[src/rtl/sum_window_accumulator.sv]
// ---------------------------------------------------------------------------
// sum_window_accumulator
//
// Collects a fixed window of 2**WIN_LOG2 unsigned sums from the adder stage
// over a valid/ready handshake. When the last sample of a window arrives it
// registers the window total, its floor average and its maximum, and holds
// them on a valid/ready output handshake until the downstream stage takes
// them. The block takes no new samples while a result is pending.
//
// Ports:
//   clk        rising-edge clock
//   rst        synchronous, active-high reset
//   in_valid   in_sum carries a sample this cycle
//   in_ready   block can take a sample this cycle (combinational)
//   in_sum     unsigned sample, SUM_W bits
//   out_valid  window result valid (registered)
//   out_ready  downstream takes the result this cycle
//   out_total  sum of the window's samples, ACC_W bits (registered)
//   out_avg    out_total >> WIN_LOG2, floor (registered)
//   out_max    largest sample in the window (registered)
//   count      samples taken so far in the current window (registered)
// ---------------------------------------------------------------------------
module sum_window_accumulator #(
  parameter int SUM_W    = 5,
  parameter int WIN_LOG2 = 3,
  // Must stay >= SUM_W + WIN_LOG2 so the window total can never wrap.
  parameter int ACC_W    = SUM_W + WIN_LOG2
) (
  input  logic                clk,
  input  logic                rst,
  input  logic                in_valid,
  output logic                in_ready,
  input  logic [SUM_W-1:0]    in_sum,
  output logic                out_valid,
  input  logic                out_ready,
  output logic [ACC_W-1:0]    out_total,
  output logic [SUM_W-1:0]    out_avg,
  output logic [SUM_W-1:0]    out_max,
  output logic [WIN_LOG2-1:0] count
);

  typedef enum logic {
    ST_ACCUM = 1'b0,
    ST_HOLD  = 1'b1
  } state_e;

  state_e                state_q, state_d;
  logic [ACC_W-1:0]      acc_q, acc_d;
  logic [WIN_LOG2-1:0]   cnt_q, cnt_d;
  logic [SUM_W-1:0]      max_q, max_d;
  logic                  out_valid_q, out_valid_d;
  logic [ACC_W-1:0]      out_total_q, out_total_d;
  logic [SUM_W-1:0]      out_avg_q, out_avg_d;
  logic [SUM_W-1:0]      out_max_q, out_max_d;

  logic                  accept;
  logic                  last_sample;
  logic [ACC_W-1:0]      sum_full;
  logic [SUM_W-1:0]      max_new;

  assign accept      = in_valid & in_ready;
  // cnt saturating at all-ones marks the final sample of the window.
  assign last_sample = (cnt_q == '1);
  assign sum_full    = acc_q + ACC_W'(in_sum);
  assign max_new     = (in_sum > max_q) ? in_sum : max_q;

  // -------------------------------------------------------------------------
  // FSM: state register
  // -------------------------------------------------------------------------
  // NOTE: registers are updated with non-blocking assignments so every flop
  // samples the pre-edge values regardless of statement order.
  always_ff @(posedge clk) begin
    if (rst) begin
      state_q <= ST_ACCUM;
    end else begin
      state_q <= state_d;
    end
  end

  // -------------------------------------------------------------------------
  // FSM: next state
  // -------------------------------------------------------------------------
  // NOTE: every combinational output gets a default first so no path can
  // leave it unassigned and infer a latch.
  always_comb begin
    state_d = state_q;
    unique case (state_q)
      ST_ACCUM: if (accept && last_sample) state_d = ST_HOLD;
      ST_HOLD:  if (out_ready)             state_d = ST_ACCUM;
      default:                             state_d = ST_ACCUM;
    endcase
  end

  // -------------------------------------------------------------------------
  // FSM: outputs
  // -------------------------------------------------------------------------
  // in_ready is low in reset and for the whole HOLD state, including the
  // cycle in which out_ready releases the result.
  always_comb begin
    in_ready = (state_q == ST_ACCUM) && !rst;
  end

  // -------------------------------------------------------------------------
  // Datapath next state
  // -------------------------------------------------------------------------
  always_comb begin
    acc_d       = acc_q;
    cnt_d       = cnt_q;
    max_d       = max_q;
    out_valid_d = out_valid_q;
    out_total_d = out_total_q;
    out_avg_d   = out_avg_q;
    out_max_d   = out_max_q;

    if (accept) begin
      if (last_sample) begin
        out_total_d = sum_full;
        out_avg_d   = SUM_W'(sum_full >> WIN_LOG2);
        out_max_d   = max_new;
        out_valid_d = 1'b1;
        acc_d       = '0;
        cnt_d       = '0;
        max_d       = '0;
      end else begin
        acc_d = sum_full;
        cnt_d = cnt_q + 1'b1;
        max_d = max_new;
      end
    end

    // out_ready only matters while a result is pending.
    if (state_q == ST_HOLD && out_ready) begin
      out_valid_d = 1'b0;
    end
  end

  // -------------------------------------------------------------------------
  // Datapath registers
  // -------------------------------------------------------------------------
  always_ff @(posedge clk) begin
    if (rst) begin
      acc_q       <= '0;
      cnt_q       <= '0;
      max_q       <= '0;
      out_valid_q <= 1'b0;
      out_total_q <= '0;
      out_avg_q   <= '0;
      out_max_q   <= '0;
    end else begin
      acc_q       <= acc_d;
      cnt_q       <= cnt_d;
      max_q       <= max_d;
      out_valid_q <= out_valid_d;
      out_total_q <= out_total_d;
      out_avg_q   <= out_avg_d;
      out_max_q   <= out_max_d;
    end
  end

  assign out_valid = out_valid_q;
  assign out_total = out_total_q;
  assign out_avg   = out_avg_q;
  assign out_max   = out_max_q;
  assign count     = cnt_q;

endmodule

[config.mk]
export PLATFORM = ihp-sg13g2
export DESIGN_NAME = sum_window_accumulator
export DESIGN_NICKNAME = d
export VERILOG_FILES = /design/src/rtl/sum_window_accumulator.sv
export SDC_FILE = /design/constraint.sdc
export NUM_CORES = 1
export LEC_CHECK = 0
export BUFFER_PORTS_ARGS = -buffer_cell sg13g2_buf_2
export CAP_MARGIN = 20
export CORE_ASPECT_RATIO = 0.7
export CORE_MARGIN = 22
export CORE_UTILIZATION = 51
export CTS_CLUSTER_SIZE = 8
export DETAILED_ROUTE_END_ITERATION = 8
export HOLD_SLACK_MARGIN = 0.12
export PLACE_DENSITY = 0.75
export RECOVER_POWER = 50
export SETUP_SLACK_MARGIN = 0.02
export SKIP_CTS_REPAIR_TIMING = 1
export SLEW_MARGIN = 20
export SYNTH_ARGS = -nofsm -noshare
export SYNTH_HDL_FRONTEND = slang
export SYNTH_SLANG_ARGS = --single-unit
[constraint.sdc]
create_clock -name clk -period 1.34 [get_ports clk]
set_clock_uncertainty 0.1 [all_clocks]
set_input_delay 0.402 -clock clk [delete_from_list [all_inputs] [get_ports clk]]
set_output_delay 0.402 -clock clk [all_outputs]
set_load 0.005 [all_outputs]
== Word level (Yosys, flattened, before mapping) ==
Cells that the tools add are included.
Cells by class
  mux-type cells: 7
  bitwise operators: 2
  equal/unequal tests: 1
  reductions and logical operators: 6
  add/sub/neg operators: 2
  magnitude comparators: 1
Operators by type and width (count)
  5-bit two-way mux: 2
  8-bit by 5-bit adder with 8-bit output: 1
  8-bit two-way mux: 1
  5-bit > comparator: 1
  3-bit by 1-bit adder with 3-bit output, second input constant: 1
  3-bit equality test, second input constant: 1
  1-bit logical AND: 3
  3-bit two-way mux: 1
  1-bit two-way mux: 2
  1-bit case mux with 2 select lines: 1
  2-bit AND reduction: 1
  2-bit OR reduction: 1
  1-bit AND: 1
  1-bit zero test: 1
  1-bit inverter: 1
Word-level totals
  output and inout bits: 23
  flip-flop bits (word level): 36
  input port bits: 9
  word-level logic and storage cells: 27

== Depth between registers and ports, before layout ==
Gate-level depths: netlist of run 1.
  depth after elaboration: 6
  mapped depth: 8
  gate-level depth less buffers: 6

== Worst setup path before layout of run 1 ==
No wires, ideal clock.
  kind: input to register
  start: input port in_sum[2]
  end: register out_max_q[2] (netlist: out_max[2])
  slack: -0.033 ns
  path buffers: 0
  cell stages on the path: 6
  data required time: 1.118 ns
  arrival time: 1.151 ns
  library setup time: 0.122 ns
  path through: inv_2 a221oi_1 a221oi_1 a21oi_2 mux2_2 mux2_1
Between the ends
  word-level cells in the longest chain between the ends: 2
Ends and longest elaborated chain
  start, declared: line 33  | input logic [SUM_W-1:0] in_sum,
  5-bit > comparator: line 65  | assign max_new = (in_sum > max_q) ? in_sum : max_q;
  5-bit two-way mux *: line 65
  end signal, assigned: line 156  | out_max_q <= out_max_d;
  end, declared: line 54  | logic [SUM_W-1:0] out_max_q, out_max_d;
Every way passes the cells marked *; elsewhere a longest branch is shown, timed or not.
A chain may end at the register's enable or synchronous reset.

== Worst setup path in the final report of run 1 ==
  start: register max_q[3]
  end: register max_q[0]
Between the ends
  word-level cells in the longest chain between the ends: 3
Ends and longest elaborated chain
  start, declared: line 50  | logic [SUM_W-1:0] max_q, max_d;
  start signal, assigned: line 152  | max_q <= max_d;
  5-bit > comparator: line 65
  5-bit two-way mux: line 65
  5-bit two-way mux: line 116  | if (last_sample) begin
No other way between the ends.

==> summary.md, run 1 <==
| Metric | Value |
|---|---|
| Final min period | around 1.3 ns |
| IO Count | 32 |
| Outcome | finished clean |
| Largest net degree at the start of global routing | 9 |
| Multi-input gate area | 1550 um2 |
| Final setup viols | 0 |
| Top cell type's share of synthesized area | 47.2% |
| Row count | 17 |
| Slew headroom | 92.8% |
| Clock tree root buffer cell | buf_4 |
| Critical path capture point type | register |
| Number of CTS-inserted buffers | 9 |
| #FFs+latches synth | 31 |
| PD cells | 482 nW/um2 |
| Worst-path clk slew | around 0.04 ns |
| Crit path launch type | register |
| First-pass GRT wire length | between 9000 and 10000 um |
| Die Y | 110 um |
| Tapcell Cnt | 0 |
| Clock H-tree levels | 3 |
| Final Max Tran Viols | 0 |
| GRT Total Usage | 5.67% |
| Crit path arrival time | ~1.3 ns |
| Vias in the first global route | between 1500 and 2000 |
| Final Hold Viols | 0 |
| Later-pin clock latency in the skew report | 0.23 ns |
| Die Width | ~140 um |
| Synthesized cell area | 3220 um2 |
| Synth area leaders | dfrbpq_1 (47%), o21ai_1 (4.5%), xnor2_1 (4.5%), nor2_1 (4.3%), mux2_1 (3.4%) |
| Vias post-DR | 1576 |
| Initial Utilization | 53.0% |
| Nets | 307 |
| Yosys cell types | 30 |
| GPL Wtd Cong | 0.494 |
| Reg2reg setup slack | 0.05 ns |
| Dominant synthesized flop cell | dfrbpq_1 |
| Most frequent cells after synthesis | dfrbpq_1 (31), nor2_1 (19), o21ai_1 (16) |
| Metal2 wire length | approximately 3100 um |
| Routed wire length | ~6100 um |
| Syn avg cell area | roughly 16 um2 |
| Final Util | 68.0% |
| # clock sinks | 31 |
| Leading area contributor after synthesis | dfrbpq_1 |
| Max_cap viols | 0 |
| Max-fanout violation count | 0 |
| Share of cells above drive strength 1 | 13.5% |
| First drt pass iteration count | 4 |
| Avg WL per Cell | 20.7 um |
| Mapped Cells | roughly 200 |
| CTS tree | done |
| Most common cell in the netlist | dfrbpq_1 |
| Hold WS | 0.204 ns |
| Core region area | 6080 um2 |
| # DRC | 0 |
| Setup TNS | 0 ns |
| Metal3 Wirelength | around 2900 um |
| Die area | 15400 um2 |
| Clock Path Buffers | 2 |
| Port buffer count | 31 |
| Kind of critical path | register to register |
| Actual slew at the worst max-slew pin | 0.181 ns |
| Metal4 wire length | 173 um |
| Fill cells | 313 |
| Post-DP HPWL | 4780 um |
| Critical-path maximum fanout | 7 |
| Period utilization | between 90% and 100% |
| Mean number of vias per cell | approximately 5.3 |
| RSZ-0062 raised after global routing | yes |
| Area Overhead vs Synth | 28.3% |
| Lkg Pwr | 142 nW |
| FF+latch area | 1520 um2 |
| Sequential share of the synthesized area | 47.2% |
| FMAX | about 770 MHz |
| Worst VDD drop | 5320 uV |
| Iteration-0 DRC Markers | 85 |
| Worst endpoint required time | about 1.4 ns |
| Post-DRT Antenna Nets | 0 |
| Worst min-delay path class | register to register |
| Initial antenna violation count | 0 |
| Synthesis Warnings | 1 |
| Total gr overflow | 0 |
| N_diodes | 0 |
## area by class of cell
type | count | share of cell area [%]
multi-input combinational | 144 | 37.5
clock buffer | 9 | 3.16
tie | 31 | 5.45
sequential | 31 | 36.9
inverter | 10 | 1.67
timing repair buffer | 71 | 15.2
clock inverter | 1 | 0.132
## per-layer routing
metal   part of all wire [%]  track usage (%)  vias to the layer above
Metal1                     -                -                      862
Metal2                    50             12.6                      677
Metal3                    47             10.1                       35
Metal4                   2.8            0.306                        2
Metal5                  0.29                0                        -
## kinds of logic (layout without fill, tap and decap cells)
group	after synthesis	in the layout	synth area share, %
compound gates	41	41	13.3
xor+xnor	15	15	6.76
buf+inv	22	91	4.62
flops	31	31	47.2
mux	10	10	5.86
other cells	1	31	0.225
simple gates	78	78	22.0
## state kept, by name (all words and copies together) (netlist names)
signal	cells
out_valid	1
acc_q	8
out_total	8
state_q	1
max_q	5
count	3
out_max	5
## where the power goes
part	switching, mW	total (mW)	internal [mW]
sequential	0.0211	1.31	1.29
combinational	0.103	0.211	0.108
clock	0.224	0.471	0.247
## path summary, 6_finish.rpt
kind                                           startpoint                        end  cells past startpoint
worst max register to register      max_q[3]$_SDFFE_PP0P_      max_q[0]$_SDFFE_PP0P_                      8
worst min-delay path            out_total[2]$_SDFFE_PP0P_  out_total[2]$_SDFFE_PP0P_                      2
worst min register to register  out_total[2]$_SDFFE_PP0P_  out_total[2]$_SDFFE_PP0P_                      2
worst max-delay path                max_q[3]$_SDFFE_PP0P_      max_q[0]$_SDFFE_PP0P_                      8
## cells in the final DEF (no fill, tap or decap)
master,instances
mux2_1,6
and3_1,5
o21ai_1,16
nor2_2,1
buf_1,54
nand4_1,2
inv_2,1
xnor2_1,10
nand2b_1,7
inv_1,9
dfrbpq_2,3
or3_1,1
a221oi_1,3
nand3_1,4
a21o_1,8
buf_4,11
nor2b_2,1
nand2_2,1
nor3_1,3
buf_8,5
and2_1,4
nor2b_1,9
buf_2,10
dfrbpq_1,28
tiehi,31
nand2_1,14
a21oi_1,8
mux2_2,4
inv_8,1
nor2_1,19
nand3b_1,7
xor2_1,5
a21oi_2,2
a22oi_1,4
## critical path, stage by stage (launching register included)
cell	delay [ns]
dfrbpq_2	0.21
nor2b_2	0.12
a221oi_1	0.05
a221oi_1	0.19
a21oi_2	0.07
buf_8	0.10
o21ai_1	0.11
buf_2	0.13
a21o_1	0.10
## metrics by stage
step / cells / setup slack (ns) / area [um2] / power (mW)
finish: 297 / 0.0496 / 4130 / 1.99
global route: 297 / -0.0154 / 4130 / 2.06
CTS: 293 / 0.0275 / 4070 / 1.98
detailed placement: 283 / -0.201 / 3930 / 1.51
global placement: 283 / -0.204 / 3930 / 1.51
floorplan: 228 / -0.00838 / 3450 / 1.44
No activity file was read; power rests on OpenSTA's default activity.
==> run 2: changes to the inputs <==
--- a/config.mk
+++ b/config.mk
@@ -13,7 +13,7 @@
 export CTS_CLUSTER_SIZE = 8
 export DETAILED_ROUTE_END_ITERATION = 8
 export HOLD_SLACK_MARGIN = 0.12
-export PLACE_DENSITY = 0.75
+export PLACE_DENSITY = 0.84
 export RECOVER_POWER = 50
 export SETUP_SLACK_MARGIN = 0.02
 export SKIP_CTS_REPAIR_TIMING = 1
==> run 2 against run 1 <==
Net effect: via count is 0.19% lower; flip-flop and latch count stayed put; clock power hardly changed; maximum frequency is 3.0% lower; utilization is 0.57 points higher; final cell count is 1.0% higher; non-clock buffer count is 3 higher; first-iteration DRC count is 1.2% higher; sequential share of layout area is 0.31 points lower; critical path type unchanged; critical endpoint is now max_q[2]$_SDFFE_PP0P_; largest cell class unchanged; highest routed layer is now Metal4.
==> summary.md, run 2 (synthesis results as in run 1) <==
| Metric | Value |
|---|---|
| Worst-path clk slew | 0.04 ns (about the same) |
| Worst VDD drop | 3400 uV (-36%) |
| Share of cells above drive strength 1 | 13.7% (+0.20 points) |
| Mean number of vias per cell | 5.24 (-1.2%) |
| Finished Layout Cells | 300 (+1.0%) |
| Core region area | 6080 um2 (unchanged) |
| Most common cell after layout, fill and taps aside | buf_1 |
| Crit path launch type | register |
| CTS tree | done |
| Final setup viols | 0 (unchanged) |
| RSZ-0062 raised after global routing | yes |
| Period utilization | 99.3% (+3.0 points) |
| Die area | 15400 um2 (unchanged) |
| Final Hold Viols | 0 (unchanged) |
| Inst Count DP | 281 (-0.71%) |
| Avg WL per Cell | 21.0 um (+1.5%) |
| Die Width | 139 um (unchanged) |
| First drt pass iteration count | 4 (unchanged) |
| Routed wire length | 6300 um (+2.6%) |
| Outcome | finished clean |
| Later-pin clock latency in the skew report | 0.23 ns (about the same) |
| Crit path arrival time | 1.34 ns (+0.04 ns) |
| GRT Total Usage | 5.95% (+0.28 points) |
| Row count | 17 (unchanged) |
| Vias post-DR | 1573 (-0.19%) |
| Number of CTS-inserted buffers | 9 (unchanged) |
| Critical path capture point type | register |
| Area Overhead vs Synth | 29.4% |
| # clock sinks | 31 (unchanged) |
| GPL Wtd Cong | 0.532 (+7.7%) |
| FMAX | 751 MHz (-3.0%) |
| Vias in the first global route | 1664 (+1.3%) |
| Tapcell Cnt | 0 (unchanged) |
| Total gr overflow | 0 (unchanged) |
| Initial Utilization | 53.0% (unchanged) |
| Iteration-0 DRC Markers | 86 (+1.2%) |
| Total Power | 2.00 mW (+0.17%) |
| PD cells | 479 nW/um2 (-0.65%) |
| Dpl ws | -0.232 ns (-0.0311 ns) |
| First-pass GRT wire length | 10000 um (+7.5%) |
| Clock tree root buffer cell | buf_4 |
| Max-fanout violation count | 0 (unchanged) |
| Final Max Tran Viols | 0 (unchanged) |
| Nets | 310 (+0.98%) |
| Multi-input gate area | 1540 um2 (-0.35%) |
| Port buffer count | 31 (unchanged) |
| Worst min-delay path class | register to register |
| Critical-path maximum fanout | 7 (unchanged) |
| Worst setup margin | 0.00918 ns (-0.0404 ns) |
| Die Y | 110 um (unchanged) |
| Final min period | 1.33 ns (+0.0404 ns) |
| IO Count | 32 (unchanged) |
| Lkg Pwr | 137 nW (-3.9%) |
| Clock H-tree levels | 3 (unchanged) |
| Slew headroom | 93.1% (+0.27 points) |
| FF+latch area | 1520 um2 (unchanged) |
| Kind of critical path | register to register |
| Hold WS | 0.203 ns (-0.000770 ns) |
| Setup TNS | 0 ns (unchanged) |
| Worst endpoint required time | 1.35 ns (about the same) |
| Post-DRT Antenna Nets | 0 (unchanged) |
| Largest net degree at the start of global routing | 9 (unchanged) |
| Max_cap viols | 0 (unchanged) |
| N_diodes | 0 (unchanged) |
| Fill cells | 329 (+5.1%) |
| Most frequent cells in the layout | buf_1 (55), tiehi (31), dfrbpq_1 (28), nor2_1 (19), o21ai_1 (16) |
| Actual slew at the worst max-slew pin | 0.174 ns (-0.00685 ns) |
| Initial antenna violation count | 0 (unchanged) |
| Clock Path Buffers | 2 (unchanged) |
| Post-DP HPWL | 4880 um (+2.2%) |
| # DRC | 0 (unchanged) |
run 2: final timing paths:
path	endpoint	start	depth (start not counted)	slack, ns
max	max_q[2]$_SDFFE_PP0P_	max_q[3]$_SDFFE_PP0P_	9	0.009
min	out_total[2]$_SDFFE_PP0P_	out_total[2]$_SDFFE_PP0P_	2	0.20
max reg2reg	max_q[2]$_SDFFE_PP0P_	max_q[3]$_SDFFE_PP0P_	9	0.009
min reg2reg	out_total[2]$_SDFFE_PP0P_	out_total[2]$_SDFFE_PP0P_	2	0.20
run 2: worst max-delay path, cell delays in order, from the launching register on:
cell	delay (ns)
dfrbpq_2	0.21
nor2b_2	0.13
buf_1	0.09
a21oi_1	0.04
a221oi_1	0.13
a21oi_2	0.07
buf_8	0.10
o21ai_1	0.14
buf_2	0.12
a21o_1	0.09
run 2: power breakdown:
part | internal, mW | switching, mW | total, mW
sequential | 1.29 | 0.0211 | 1.31
clock | 0.247 | 0.223 | 0.470
combinational | 0.111 | 0.105 | 0.216
run 2: stage by stage:
step | utilization, % | area, um2
floorplan | - | 3450
global route | 68.6 | 4170
CTS | 67.2 | 4080
detailed placement | 65.0 | 3950
finish | 68.6 | 4170
global placement | 65.0 | 3950
run 2: per-layer routing:
metal / share of wire (%) / wire, um / global-route usage, % / up-vias
Metal5: 0 / 0 / 0 / -
Metal4: 2.0 / 125 / 0 / 0
Metal3: 44 / 2800 / 9.78 / 26
Metal2: 54 / 3380 / 14.6 / 678
Metal1: - / - / - / 869
run 2: cell type report:
type / count / area share (%)
Clock buffer: 9 / 3.14
Inverter: 10 / 1.66
Tie cell: 31 / 5.40
Sequential cell: 31 / 36.6
Multi-Input combinational cell: 144 / 37.0
Clock inverter: 1 / 0.131
Timing Repair Buffer: 74 / 16.1
==> run 3: changes to the inputs <==
--- a/config.mk
+++ b/config.mk
@@ -9,11 +9,12 @@
 export CAP_MARGIN = 20
 export CORE_ASPECT_RATIO = 0.7
 export CORE_MARGIN = 22
-export CORE_UTILIZATION = 51
+export CORE_UTILIZATION = 52
+export CTS_BUF_LIST = sg13g2_buf_8
 export CTS_CLUSTER_SIZE = 8
 export DETAILED_ROUTE_END_ITERATION = 8
 export HOLD_SLACK_MARGIN = 0.12
-export PLACE_DENSITY = 0.84
+export PLACE_DENSITY = 0.86
 export RECOVER_POWER = 50
 export SETUP_SLACK_MARGIN = 0.02
 export SKIP_CTS_REPAIR_TIMING = 1
==> run 3 against run 2 <==
Net effect: maximum frequency is 0.59% higher; register-to-register slack better by 0.06 ns; setup slack better by 0.0078 ns; wire length is 13% higher; critical endpoint is now acc_q[4]$_SDFFE_PP0P_; die area is 1.2% lower; clock power is 60% higher; worst hold slack worse by 0.0035 ns; largest cell class unchanged; via count is 8.7% higher; power is 15% higher; critical path depth is 2 lower; largest power group unchanged.
==> summary.md, run 3 (synthesis results as in run 1) <==
| Metric | Value |
|---|---|
| Outcome | finished clean |
| Die Y | 110 um (-0.58%) |
| # DRC | 0 (unchanged) |
| Final setup viols | 0 (unchanged) |
| Kind of critical path | input port to register |
| Avg WL per Cell | 23.8 um (+13%) |
| Critical path capture point type | register |
| Actual slew at the worst max-slew pin | 0.189 ns (+0.0152 ns) |
| Finished Layout Cells | 299 (-0.33%) |
| CTS tree | done |
| Worst Hold Path Cells | 2 (unchanged) |
| Mean number of vias per cell | 5.72 (+9.1%) |
| FMAX | 756 MHz (+0.59%) |
| CP delay by family, top | compound AO/OA/AOI/OAI gates |
| Row count | 17 (unchanged) |
| Slew headroom | 92.5% (-0.60 points) |
| Setup TNS | 0 ns (unchanged) |
| CP max-delay cell | xnor2_1 |
| Seq pwr share | 57.1% (-8.5 points) |
| Crit path arrival time | 1.28 ns (-0.06 ns) |
| HP Start | out_total[4]$_SDFFE_PP0P_ |
| Most common cell after layout, fill and taps aside | buf_1 |
| Nets | 309 (-0.32%) |
| Combinational power share | 10.1% (-0.7 points) |
| Worst r2r dst | max_q[3]$_SDFFE_PP0P_ |
| N_diodes | 0 (unchanged) |
| Psw | 397 uW (+14%) |
| Routed wire length | 7100 um (+13%) |
| Final Max Tran Viols | 0 (unchanged) |
| WHS Endpoint | out_total[4]$_SDFFE_PP0P_ |
| # clock sinks | 31 (unchanged) |
| First-pass GRT wire length | 10400 um (+3.7%) |
| Clock power frac | 32.8% (+9.2 points) |
| Final Hold Viols | 0 (unchanged) |
| Sw Share | 17.2% (-0.24 points) |
| Metal3 Wirelength | 2960 um (+5.9%) |
| Inst Count DP | 285 (+1.4%) |
| Period utilization | 98.7% (-0.58 points) |
| Final min period | 1.32 ns (-0.00775 ns) |
| Post-DP HPWL | 5070 um (+3.8%) |
| Vias in the first global route | 1646 (-1.1%) |
| Critical-path cell list | buf_16 > a22oi_1 > o21ai_1 > a22oi_1 > xnor2_1 > and2_1 > mux2_1 |
| Port buffer count | 31 (unchanged) |
| PD cells | 531 nW/um2 (+11%) |
| Critical-path maximum fanout | 5 (-2) |
| Crit path launch type | input port |
| Reg2Reg Launch Point | max_q[3]$_SDFFE_PP0P_ |
| GPL Wtd Cong | 0.526 (-0.98%) |
| Clock Path Buffers | 2 (unchanged) |
| Post-DRT Antenna Nets | 0 (unchanged) |
| Number of CTS-inserted buffers | 9 (unchanged) |
| Most frequent cells in the layout | buf_1 (56), tiehi (31), dfrbpq_1 (29), o21ai_1 (16), nor2_1 (15) |
| Int Power | 1.90 mW (+16%) |
| Vias post-DR | 1710 (+8.7%) |
| Hold WS | 0.200 ns (-0.00354 ns) |
| Later-pin clock latency in the skew report | 0.17 ns (-0.06 ns) |
| Final Util | 72.0% (+3.5 points) |
| Lkg Pwr | 134 nW (-1.9%) |
| Reg2Reg Depth | 8 (-1) |
| First drt pass iteration count | 4 (unchanged) |
| Most used cell, CP | a22oi_1 |
| Iteration-0 DRC Markers | 170 (+98%) |
| RSZ-0062 raised after global routing | yes |
| Area Overhead vs Synth | 34.5% |
| Initial antenna violation count | 0 (unchanged) |
| Worst setup margin | 0.0169 ns (+0.00775 ns) |
| Share of cells above drive strength 1 | 15.4% (+1.7 points) |
| Initial Utilization | 53.5% (+0.54 points) |
| Top Metal Used | Metal5 |
| Cell area after layout | 4330 um2 (+4.0%) |
| Sum of buffers and inverters on the critical path | 1 (-2) |
| Metal2 wire length | 3820 um (+13%) |
| Placed Area | 3950 um2 (+0.14%) |
| Worst VDD drop | 4210 uV (+24%) |
| Worst endpoint required time | 1.29 ns (-0.06 ns) |
| Total Power | 2.30 mW (+15%) |
| Clock H-tree levels | 3 (unchanged) |
| Core region area | 6010 um2 (-1.0%) |
| Metal4 wire length | 301 um (+140%) |
| Max_cap viols | 0 (unchanged) |
| IO Count | 32 (unchanged) |
| Worst min-delay path class | register to register |
| Dpl ws | -0.214 ns (+0.0180 ns) |
| Max-fanout violation count | 0 (unchanged) |
| Max stage delay on crit path | 0.19 ns (-0.02 ns) |
| Tapcell Cnt | 0 (unchanged) |
| Clock tree root buffer cell | buf_8 |
| GRT Total Usage | 6.28% (+0.33 points) |
| Worst-path clk slew | 0.02 ns (-0.02 ns) |
| Die Width | 138 um (-0.66%) |
| Total gr overflow | 0 (unchanged) |
| Die area | 15200 um2 (-1.2%) |
| Largest net degree at the start of global routing | 9 (unchanged) |
| Reg2reg setup slack | 0.07 ns (+0.06 ns) |
-- run 3: cell types whose count changed in the layout (fill, tap and decap cells not counted), sizes merged --
cell and delta:
buf -1
-- run 3: worst max-delay path by stage --
stage                                         end  slack (ns)  cells after the start       from
after floorplan           out_max[1]$_SDFFE_PP0P_      -0.008                      6  in_sum[2]
after global routing        acc_q[4]$_SDFFE_PP0P_       -0.07                      7  in_sum[1]
after global placement    out_max[0]$_SDFFE_PP0P_       -0.16                      7  in_sum[2]
after CTS                 out_max[2]$_SDFFE_PP0P_       -0.04                      7  in_sum[2]
after detailed placement  out_max[2]$_SDFFE_PP0P_       -0.21                      7  in_sum[2]
final                       acc_q[4]$_SDFFE_PP0P_        0.02                      7  in_sum[0]
-- run 3: per-layer routing --
| metal | GRT usage (%) | vias up |
|---|---|---|
| Metal3 | 9.71 | 56 |
| Metal4 | 0.0309 | 6 |
| Metal1 | - | 866 |
| Metal2 | 16.2 | 782 |
| Metal5 | 0 | - |
-- run 3: cell type report --
class	count	area (um2)
Fill cell	280	1680
Timing Repair Buffer	73	724
Tie cell	31	225
Multi-Input combinational cell	144	1570
Clock buffer	9	212
Inverter	10	68.9
Clock inverter	1	5.44
Sequential cell	31	1520
-- run 3: worst reg2reg max path, stage delays in order, from the launching register on --
cell and delay [ns]:
dfrbpq_2 0.20, nor2b_2 0.12, a221oi_1 0.05, a221oi_1 0.21
a21oi_2 0.07, buf_8 0.10, o21ai_1 0.09, buf_2 0.12
a21o_1 0.11
-- run 3: power groups by stage --
stage / clock network, mW / registers, mW / logic, mW
2_1_floorplan: 0 / 1.32 / 0.125
3_3_place_gp: 0 / 1.32 / 0.187
4_1_cts: 0.768 / 1.31 / 0.195
6_report: 0.754 / 1.32 / 0.232
3_5_place_dp: 0 / 1.32 / 0.193
5_1_grt: 0.810 / 1.32 / 0.251
